==> config.mk <==
export PLATFORM = ihp-sg13g2
export DESIGN_NAME = hazard_scoreboard
export DESIGN_NICKNAME = d
export VERILOG_FILES = /design/src/rtl/hazard_scoreboard_pkg.sv /design/src/rtl/hazard_scoreboard_sat_counter.sv /design/src/rtl/hazard_scoreboard.sv
export SDC_FILE = /design/constraint.sdc
export NUM_CORES = 1
export LEC_CHECK = 0
export CORE_ASPECT_RATIO = 0.6
export CORE_MARGIN = 20
export CORE_UTILIZATION = 43
export CTS_BUF_LIST = sg13g2_buf_16
export DETAILED_ROUTE_END_ITERATION = 10
export DONT_BUFFER_PORTS = 1
export HOLD_SLACK_MARGIN = 0.12
export PLACE_DENSITY_LB_ADDON = 0.1
export SLEW_MARGIN = 10
export SYNTH_ARGS = -nofsm -noshare
export SYNTH_HDL_FRONTEND = slang
export SYNTH_SLANG_ARGS = --single-unit
==> constraint.sdc <==
create_clock -name CLK -period 1.1 [get_ports CLK]
set_input_delay 0.165 -clock CLK [delete_from_list [all_inputs] [get_ports CLK]]
set_output_delay 0.165 -clock CLK [all_outputs]
set_load 0.005 [all_outputs]
==> src/rtl/hazard_scoreboard_pkg.sv <==
// Shared types for the hazard/forwarding scoreboard: slot record, forward-select
// encodings and the common source-match helper.
package hazard_scoreboard_pkg;

  // Slot addresses are stored at a fixed width wide enough for any REG_AW used (<= 8).
  localparam int SB_AW = 8;
  typedef logic [SB_AW-1:0] sb_addr_t;

  localparam sb_addr_t REG_ZERO = '0;

  typedef enum logic [2:0] {
    FWD_IDEX = 3'd0,
    FWD_S1   = 3'd1,
    FWD_S2   = 3'd2,
    FWD_S3   = 3'd3,
    FWD_S4   = 3'd4,
    FWD_S5   = 3'd5
  } fwd_sel_e;

  typedef struct packed {
    logic     valid;
    logic     wr_en;
    sb_addr_t wr_addr;
    logic     is_load;
    sb_addr_t rs;
    sb_addr_t rt;
    logic     use_rs;
    logic     use_rt;
  } slot_t;

  function automatic logic src_match(input slot_t s, input logic use_src, input sb_addr_t src);
    return s.valid && s.wr_en && use_src && (src != REG_ZERO) && (src == s.wr_addr);
  endfunction

endpackage

==> src/rtl/hazard_scoreboard_sat_counter.sv <==
// Saturating up-counter used for the stall and flush performance counters.
module sat_counter #(
  parameter int CNT_W = 16
) (
  input  logic             clk,
  input  logic             rst_n,
  input  logic             inc,
  output logic [CNT_W-1:0] cnt
);

  logic [CNT_W-1:0] cnt_q, cnt_d;

  // NOTE: every variable written in always_comb gets a default first, so no latch is inferred.
  always_comb begin
    cnt_d = cnt_q;
    if (inc && (cnt_q != '1)) cnt_d = cnt_q + CNT_W'(1);
  end

  // NOTE: state registers use non-blocking assignments only.
  always_ff @(posedge clk or negedge rst_n) begin
    if (!rst_n) cnt_q <= '0;
    else        cnt_q <= cnt_d;
  end

  assign cnt = cnt_q;

endmodule

==> src/rtl/hazard_scoreboard.sv <==
// Hazard and forwarding controller beside the ID stage: a shift-register scoreboard of
// in-flight writes drives stall, flush, EX forward selects and ID bypass.
module hazard_scoreboard
  import hazard_scoreboard_pkg::*;
#(
  parameter int REG_AW  = 5,
  parameter int DEPTH   = 3,
  parameter int BR_SLOT = 1,
  parameter bit FWD_EN  = 1'b1,
  parameter int CNT_W   = 16
) (
  input  logic              CLK,
  input  logic              RST,
  input  logic              id_valid,
  input  logic [REG_AW-1:0] id_rs,
  input  logic [REG_AW-1:0] id_rt,
  input  logic              id_use_rs,
  input  logic              id_use_rt,
  input  logic              id_wr_en,
  input  logic [REG_AW-1:0] id_wr_addr,
  input  logic              id_is_load,
  input  logic              br_taken,
  output logic              stall,
  output logic              flush,
  output logic [2:0]        fwd_a,
  output logic [2:0]        fwd_b,
  output logic              byp_a,
  output logic              byp_b,
  output logic [CNT_W-1:0]  stall_cnt,
  output logic [CNT_W-1:0]  flush_cnt
);

  slot_t    slot_q [DEPTH];
  slot_t    slot_d [DEPTH];
  sb_addr_t id_rs_x, id_rt_x;
  logic     raw_hazard;
  fwd_sel_e fwd_a_sel, fwd_b_sel;

  assign id_rs_x = sb_addr_t'(id_rs);
  assign id_rt_x = sb_addr_t'(id_rt);

  always_comb begin
    flush      = br_taken && slot_q[BR_SLOT].valid;
    raw_hazard = 1'b0;
    if (FWD_EN) begin
      // Only a load still in EX cannot be forwarded in time.
      raw_hazard = slot_q[0].is_load &&
                   (src_match(slot_q[0], id_use_rs, id_rs_x) ||
                    src_match(slot_q[0], id_use_rt, id_rt_x));
    end else begin
      for (int k = 0; k < DEPTH - 1; k++) begin
        if (src_match(slot_q[k], id_use_rs, id_rs_x) ||
            src_match(slot_q[k], id_use_rt, id_rt_x)) raw_hazard = 1'b1;
      end
    end
    stall = raw_hazard && !flush;
  end

  always_comb begin
    fwd_a_sel = FWD_IDEX;
    fwd_b_sel = FWD_IDEX;
    if (FWD_EN) begin
      // Scan oldest to youngest so the youngest match is the one left standing.
      for (int k = DEPTH - 1; k >= 1; k--) begin
        if (!slot_q[k].is_load || k >= 2) begin
          if (src_match(slot_q[k], slot_q[0].use_rs, slot_q[0].rs)) fwd_a_sel = fwd_sel_e'(3'(k));
          if (src_match(slot_q[k], slot_q[0].use_rt, slot_q[0].rt)) fwd_b_sel = fwd_sel_e'(3'(k));
        end
      end
    end
  end

  assign fwd_a = fwd_a_sel;
  assign fwd_b = fwd_b_sel;
  assign byp_a = src_match(slot_q[DEPTH-1], id_use_rs, id_rs_x);
  assign byp_b = src_match(slot_q[DEPTH-1], id_use_rt, id_rt_x);

  always_comb begin
    slot_d[0] = '0;
    if (id_valid && !stall && !flush) begin
      slot_d[0].valid   = 1'b1;
      slot_d[0].wr_en   = id_wr_en;
      slot_d[0].wr_addr = sb_addr_t'(id_wr_addr);
      slot_d[0].is_load = id_is_load;
      slot_d[0].rs      = id_rs_x;
      slot_d[0].rt      = id_rt_x;
      slot_d[0].use_rs  = id_use_rs;
      slot_d[0].use_rt  = id_use_rt;
    end
    for (int k = 1; k < DEPTH; k++) slot_d[k] = slot_q[k-1];
    if (flush) begin
      for (int k = 0; k < BR_SLOT; k++) slot_d[k] = '0;
    end
  end

  always_ff @(posedge CLK or negedge RST) begin
    if (!RST) begin
      for (int k = 0; k < DEPTH; k++) slot_q[k] <= '0;
    end else begin
      slot_q <= slot_d;
    end
  end

  sat_counter #(.CNT_W(CNT_W)) u_stall_cnt (
    .clk   (CLK),
    .rst_n (RST),
    .inc   (stall),
    .cnt   (stall_cnt)
  );

  sat_counter #(.CNT_W(CNT_W)) u_flush_cnt (
    .clk   (CLK),
    .rst_n (RST),
    .inc   (flush),
    .cnt   (flush_cnt)
  );

endmodule

; Yosys cells after proc, flatten, opt, wreduce, memory -nomap -nowiden
; Cells that the tools add are included.
[word_totals]
regBits = 82
input_bits = 23
output_inout_bits = 42
elab_cells = 78
[op_classes]
addsub = 2
eq_ne = 10
n_mux = 8
n_reduce_logical = 41
[op_table]
columns = cell, count
row1 = $mux 29, 2
row2 = $logic_and 1x1->1, 34
row3 = $add 16x1->16 const B, 2
row4 = $eq 5x8->1, 4
row5 = $eq 8x8->1, 4
row6 = $ne 16x16->1 const B, 2
row7 = $reduce_bool 8->1, 4
row8 = $mux 3, 4
row9 = $mux 2, 2
row10 = $logic_not 1->1, 2
row11 = $logic_or 1x1->1, 1

; Longest topological paths before layout
; Gate-level depths: netlist (run 1).
[logic_depth]
word_depth = 12
ltp_mapped = 7
ltp_nobuf = 6

; By module
; From an unflattened synthesis (run 1), not the netlist that was laid out.
[hier_totals]
cells_unflattened = 293
hier_area_um2 = 6011.0
[by_module_without_submodules]
columns = mod, instances, cells_each, area_each_um2, seq_area_each_um2
row1 = hazard_scoreboard, 1, 157, 3369.3, 1714.6
row2 = sat_counter, 2, 68, 1320.8, 783.8

; Worst setup path after synthesis (run 1)
; Ideal clock, no wire load.
[synth_timing]
path_kind = reg2reg
startpoint = register u_stall_cnt.cnt_q[1], in the netlist u_stall_cnt.cnt[1]
endpoint = register u_stall_cnt.cnt_q[4], in the netlist u_stall_cnt.cnt[4]
arrival_ns = 1.061
required_ns = 0.969
path_slack_ns = -0.092
stages_incl_launch_ff = 8
synth_period_minus_slack_ns = 1.192
path_cell_list = dfrbpq_1 -> nand4_1 -> nor4_2 -> and3_1 -> buf_8 -> buf_16 -> nor4_1 -> xor2_1
[synth_between]
elab_chain_len = 2
[synth_rtl]
columns = element, line_no
row1 = "start, declared", hazard_scoreboard_sat_counter.sv:11  ; logic [CNT_W-1:0] cnt_q, cnt_d;
row2 = "start signal, assigned", hazard_scoreboard_sat_counter.sv:22  ; else cnt_q <= cnt_d;
row3 = branches (longest 2 deep; another with $add 16x1->16), --
; Parallel ways; which one is timed is not known.
; A chain may end at the register's enable or synchronous reset.

==> results.cfg, run 1 <==
[cts]
cts-root-buf = buf_16
cts_buffers = 17
clock_path_buffers = 2
path_clk_slew_ps = 20
clock_latency_ps = 210
cts_tree = done
ctsHtreeMaxLevel = 4
clock-sinks = 67

[routing]
num_vias = 2547
ant_nets = 0
drc = 0
routed_wl_um = 12770
wl_per_cell_um = 29.41
drtIter0Drc = 94
top_layer_used = Metal4
via_per_inst = 5.869
wl_metal3_um = 6521
wl_metal4_um = 139
dr.pass1.iters = 4
wl_metal2_um = 6105

[power_and_ir_drop]
leakagePower_uw = 0.3745
p_per_area_mw_per_mm2 = 880.5
ir_drop_mv = 6.781

[global_routing]
grt_max_degree = 68
antenna_found_initial = 0
grt_pass1_wl_um = 18890
grt_pass1_vias = 2777
overflow = 0
grt_usage_pct = 6.770

[sta]
rsz0062_at_grt = yes
clock-skew-final_ps = 3.622
report.final.setup_viol = 47
drv_fanout = 4
timing.fmax_ghz = 0.7545
hold_viol = 0
tightest_slew_ps = 531.0
min_period_ps = 1325
drv_slew = 0
fin_ws_ps = -225.4
slew_headroom_pct = 78.82
tns_ps = -6170
finalCritPeriodShare_pct = 120.5

[logic_synthesis]
synthFlopType = dfrbpq_1
synth_cells = 309
yosysSeqAreaShare_pct = 54.97
synth_top_area_share_pct = 54.97
synth_warnings = 1
yosysUniqueCellTypes = 34
ys_top_cells_by_count = 67 x dfrbpq_1, 35 x xor2_1, 31 x nor2_1
synth.avg_cell_area_um2 = 19.32
synthTopCellsByArea = dfrbpq_1 55%, xor2_1 8.5%, xnor2_1 6.3%, nor2_1 3.8%, nor4_2 3.3%
yosys.area.top_type = dfrbpq_1
syn-cell-area_mm2 = 0.005971
yosysMostFrequentCell = dfrbpq_1
synth_seq_cells = 67

[outcome]
failed_checks = fanout limit, setup timing
status = complete, but fails checks

[final_layout]
layout.nets = 446
antennaDiodeCount = 0
drive_above_1_share_pct = 28.11
syn_to_final_growth_pct = 38.83
layoutNonFillerInstCount = 434

[worst_setup_path]
endpoint_kind = flop
critPathKind = flop to flop
crit_path_max_fanout = 8
worstPathRequired_ps = 1190
startpoint_type = flop
cp_data_arrival_time_ps = 1420

[placement]
io_buffers = 0
dpl.cell_count = 368
place_congestion = 0.5022
place_hpwl_um = 8850

[die]
die-area_mm2 = 0.02522
die_width_um = 192.1
initial_core_util_pct = 45.28
ios = 65
die_h_um = 131.3
rows = 23
nWellTaps = 0
placeableCoreArea_mm2 = 0.01319

[flow_run]
drv_cap = 0

[hold_path]
hold_path_class = input port to flop
## routing by layer
| layer | vias up | GRT usage [%] |
|---|---|---|
| Metal1 | 1339 | - |
| Metal4 | 0 | 0 |
| Metal5 | - | 0 |
| Metal3 | 22 | 12.68 |
| Metal2 | 1186 | 14.54 |
## repair_timing
item	CTS	global route
setup buffers	10	7
hold buffers	17	3
pin swaps	33	23
cloned	0	0
hold endpoints to repair	69	19
setup endpoints to repair	50	55
gates resized for setup	46	44
## path summary, 6_finish.rpt
kind | startpoint | end | slack [ps] | cells after the start
max | slot_d[51] | slot_d[47] | -230 | 9
max in group asynchronous | RST | u_flush_cnt.cnt[3] | 150 | 1
max reg2reg | slot_d[51] | slot_d[47] | -230 | 9
min reg2reg | slot_d[27] | slot_q[27] | 210 | 0
min in group asynchronous | RST | u_stall_cnt.cnt[0] | 170 | 1
min | id_rs[4] | slot_d[43] | 160 | 3
## worst max-delay path, stage by stage, from the launching register on
cell,delay (ps)
dfrbpq_1,200
xor2_1,120
nor4_2,140
a22oi_1,110
buf_8,110
buf_8,80
o21ai_1,150
buf_2,150
buf_8,100
nor2_2,30
## power by group
group,internal [uW],switching [uW]
sequential,3520,79.0
combinational,291,280
clock,2260,868
total,6070,1230
## state kept, by name (all words and copies together) (netlist names)
register         cells
slot_q               7
u_stall_cnt.cnt     16
slot_d              28
u_flush_cnt.cnt     16
## through the flow
stage	setup slack, ps	power [uW]	utilization (%)	area (um^2)	hold slack, ps
3_5_place_dp	-142.5	3972	48.75	6428	195.5
3_3_place_gp	-187.4	3963	48.75	6428	195.2
4_1_cts	-185.4	7189	59.96	7907	61.25
5_1_grt	-349.9	7494	62.86	8290	156.4
2_1_floorplan	-2.569	3822	-	6002	193.2
6_report	-225.4	7299	62.86	8290	155.1
## layout make-up
class / instances / area (um^2)
Tie cell: 2 / 14.52
Clock inverter: 13 / 70.76
Sequential cell: 67 / 3315
Fill cell: 643 / 4897
Clock buffer: 17 / 771.1
Inverter: 29 / 159.7
Multi-Input combinational cell: 203 / 2620
Timing Repair Buffer: 103 / 1339
## cell usage in the layout (no fill, tap or decap), types with 2 or more instances in the layout
master / netlist / routed
a21o_1: 4 / 4
a21oi_1: 5 / 5
a221oi_1: 2 / 2
and2_1: 3 / 3
and4_1: 4 / 4
buf_1: 2 / 50
buf_16: 1 / 20
buf_2: 2 / 12
buf_4: 2 / 3
buf_8: 2 / 16
dfrbpq_1: 67 / 49
dfrbpq_2: 0 / 18
dlygate4sd3_1: 0 / 19
inv_1: 29 / 41
mux2_1: 2 / 2
nand2_1: 14 / 13
nand2_2: 1 / 2
nand2b_1: 3 / 3
nand3_1: 10 / 10
nand4_1: 14 / 14
nor2_1: 31 / 14
nor2_2: 1 / 18
nor2b_2: 0 / 2
nor3_2: 2 / 7
nor4_1: 15 / 2
nor4_2: 9 / 22
o21ai_1: 4 / 4
or2_1: 2 / 2
or3_1: 2 / 2
or4_1: 2 / 2
tielo: 1 / 2
xnor2_1: 26 / 26
xor2_1: 35 / 35
## logic make-up (layout without fill, tap and decap cells)
logic type / Yosys count / after routing / share of synthesized area [%]
AOI/OAI and AO/OA: 16 / 16 / 2.886
xor gates and xnor gates: 61 / 61 / 14.83
buffers and inverters: 38 / 162 / 5.226
DFF: 67 / 67 / 54.97
muxes: 2 / 2 / 0.6077
other: 1 / 2 / 0.1215
and+or+nand+nor: 124 / 124 / 21.36
(Power assumes the default switching activity.)
==> run 2, diff against run 1 <==
- REMOVE_ABC_BUFFERS: not set -> 1
==> run 2 against run 1 <==
  * The run still ends with fanout limit, setup timing unresolved
  * Register-to-register slack improved by 50 ps
  * Die area unchanged
  * Core utilization increased by 0.41 points
  * Cell area increased by 0.66%
  * Combinational power decreased by 4.2%
  * Non-clock buffer count increased by 18
==> results.cfg, run 2 (synthesis results as in run 1) <==
[outcome]
status = complete, but fails checks
failed_checks = fanout limit, setup timing

[worst_setup_path]
ff2ff_path_depth = 7
critPathKind = flop to flop
crit_chain = nand4_1, buf_2, nor2_2, buf_1, nand4_1, nor4_2, xor2_1
crit_path_max_fanout = 5
cp_data_arrival_time_ps = 1360
cpMostUsedCell = nand4_1
slowest_stage = nand4_1
startpoint_type = flop
worstPathRequired_ps = 1190
endpoint_kind = flop
cp_slowest_stage_delay_ps = 190

[final_layout]
layout_commonest_cell = buf_1
drive_above_1_share_pct = 27.43
antennaDiodeCount = 0
syn_to_final_growth_pct = 39.74
final_cell_mix = 71 x buf_1, 49 x dfrbpq_1, 41 x inv_1
final_core_util_pct = 63.28
fill_cells = 660
layout.nets = 464
largest_register_ff_count = 28

[die]
die_width_um = 192.1
nWellTaps = 0
initial_core_util_pct = 45.28
placeableCoreArea_mm2 = 0.01319
die_h_um = 131.3
ios = 65
die-area_mm2 = 0.02522
rows = 23

[sta]
rsz0062_at_grt = yes
drv_fanout = 5
min_period_ps = 1277
tightest_slew_ps = 680.2
timing.fmax_ghz = 0.7833
clock-skew-final_ps = 3.315
fin_ws_ps = -176.6
finalCritPeriodShare_pct = 116.1
slew_headroom_pct = 72.87
report.final.setup_viol = 42
drv_slew = 0
hold_viol = 0

[flow_run]
drv_cap = 0

[cts]
cts_buffers = 17
clock_latency_ps = 210
ctsHtreeMaxLevel = 4
cts-root-buf = buf_16
path_clk_slew_ps = 20
cts_tree = done
clock_path_buffers = 2
clock-sinks = 67

[routing]
via_per_inst = 5.878
routed_wl_um = 12910
ant_nets = 0
dr.pass1.iters = 4
num_vias = 2657
drc = 0
drtIter0Drc = 112
wl_per_cell_um = 28.56

[hold_path]
hold_depth = 3
hold_path_class = input port to flop

[placement]
place_congestion = 0.5000
pre_cts_ws_ps = -190.0
place_hpwl_um = 8914
io_buffers = 0

[global_routing]
grt_pass1_vias = 2884
grt_pass1_wl_um = 19170
overflow = 0
antenna_found_initial = 0
grt_usage_pct = 6.816
grt_max_degree = 68

[power_and_ir_drop]
leakagePower_uw = 0.3663
p_per_area_mw_per_mm2 = 874.5
ir_drop_mv = 27.69
==> run 2: cell types whose count changed in the layout (fill, tap and decap cells not counted), sizes merged <==
cell / previous run / this run
dlygate4sd3: 19 / 21
buf: 101 / 117
==> run 2: what timing repair did <==
item | in CTS | in global routing
pin swaps | 39 | 33
resized for setup | 72 | 27
setup buffers | 21 | 13
hold endpoints to repair | 67 | 24
hold buffers | 17 | 4
setup endpoints to repair | 49 | 57
==> run 2: final cells by class <==
type	instances	area (um^2)	area share, %
repair buffers	121	1370	16.42
multi-input cells	203	2640	31.64
flip-flops and latches	67	3315	39.73
clock buffers	17	771.1	9.241
clock inverters	13	70.76	0.8480
tie cells	2	14.52	0.1740
inverters	29	163.3	1.957
==> run 2: final timing paths <==
kind | slack (ps) | endpoint | start
setup / recovery | -180 | u_stall_cnt.cnt[10] | u_stall_cnt.cnt[2]
hold / removal | 150 | slot_d[43] | id_rs[4]
setup reg to reg | -180 | u_stall_cnt.cnt[10] | u_stall_cnt.cnt[2]
hold reg to reg | 210 | slot_q[27] | slot_d[27]
max in group asynchronous | 20 | u_stall_cnt.cnt[14] | RST
min in group asynchronous | 740 | slot_d[43] | RST
==> run 2: critical path: cells and delay by family, from the launching register on <==
kind	cells	cell delay [ps]
simple gates	4	600
flops	1	180
xor+xnor	1	130
buf+inv	2	250
==> run 2: routing by layer <==
metal	global-route usage, %	routed length (um)	up-vias
Metal1	-	-	1372
Metal2	14.59	6119	1232
Metal3	12.80	6505	53
Metal4	0	282	0
Metal5	0	0	-
==> run 2: per-stage QoR <==
| step | setup TNS (ps) | std cells | hold slack (ps) | total power [uW] | instance area [um^2] |
|---|---|---|---|---|---|
| finish | -3147 | 452 | 147.3 | 7297 | 8344 |
| detailed placement | -4455 | 370 | 197.5 | 3975 | 6430 |
| floorplan | -17390 | 301 | 193.2 | 3816 | 5824 |
| global route | -8033 | 452 | 147.6 | 7499 | 8344 |
| CTS | -3420 | 437 | 58.40 | 7238 | 8099 |
| global placement | -4500 | 370 | 197.1 | 3968 | 6430 |
==> run 2: power by group <==
| group | total, uW | switching (uW) | internal (uW) |
|---|---|---|---|
| clock | 3140 | 882 | 2260 |
| combinational | 547 | 262 | 285 |
| sequential | 3610 | 84.4 | 3520 |
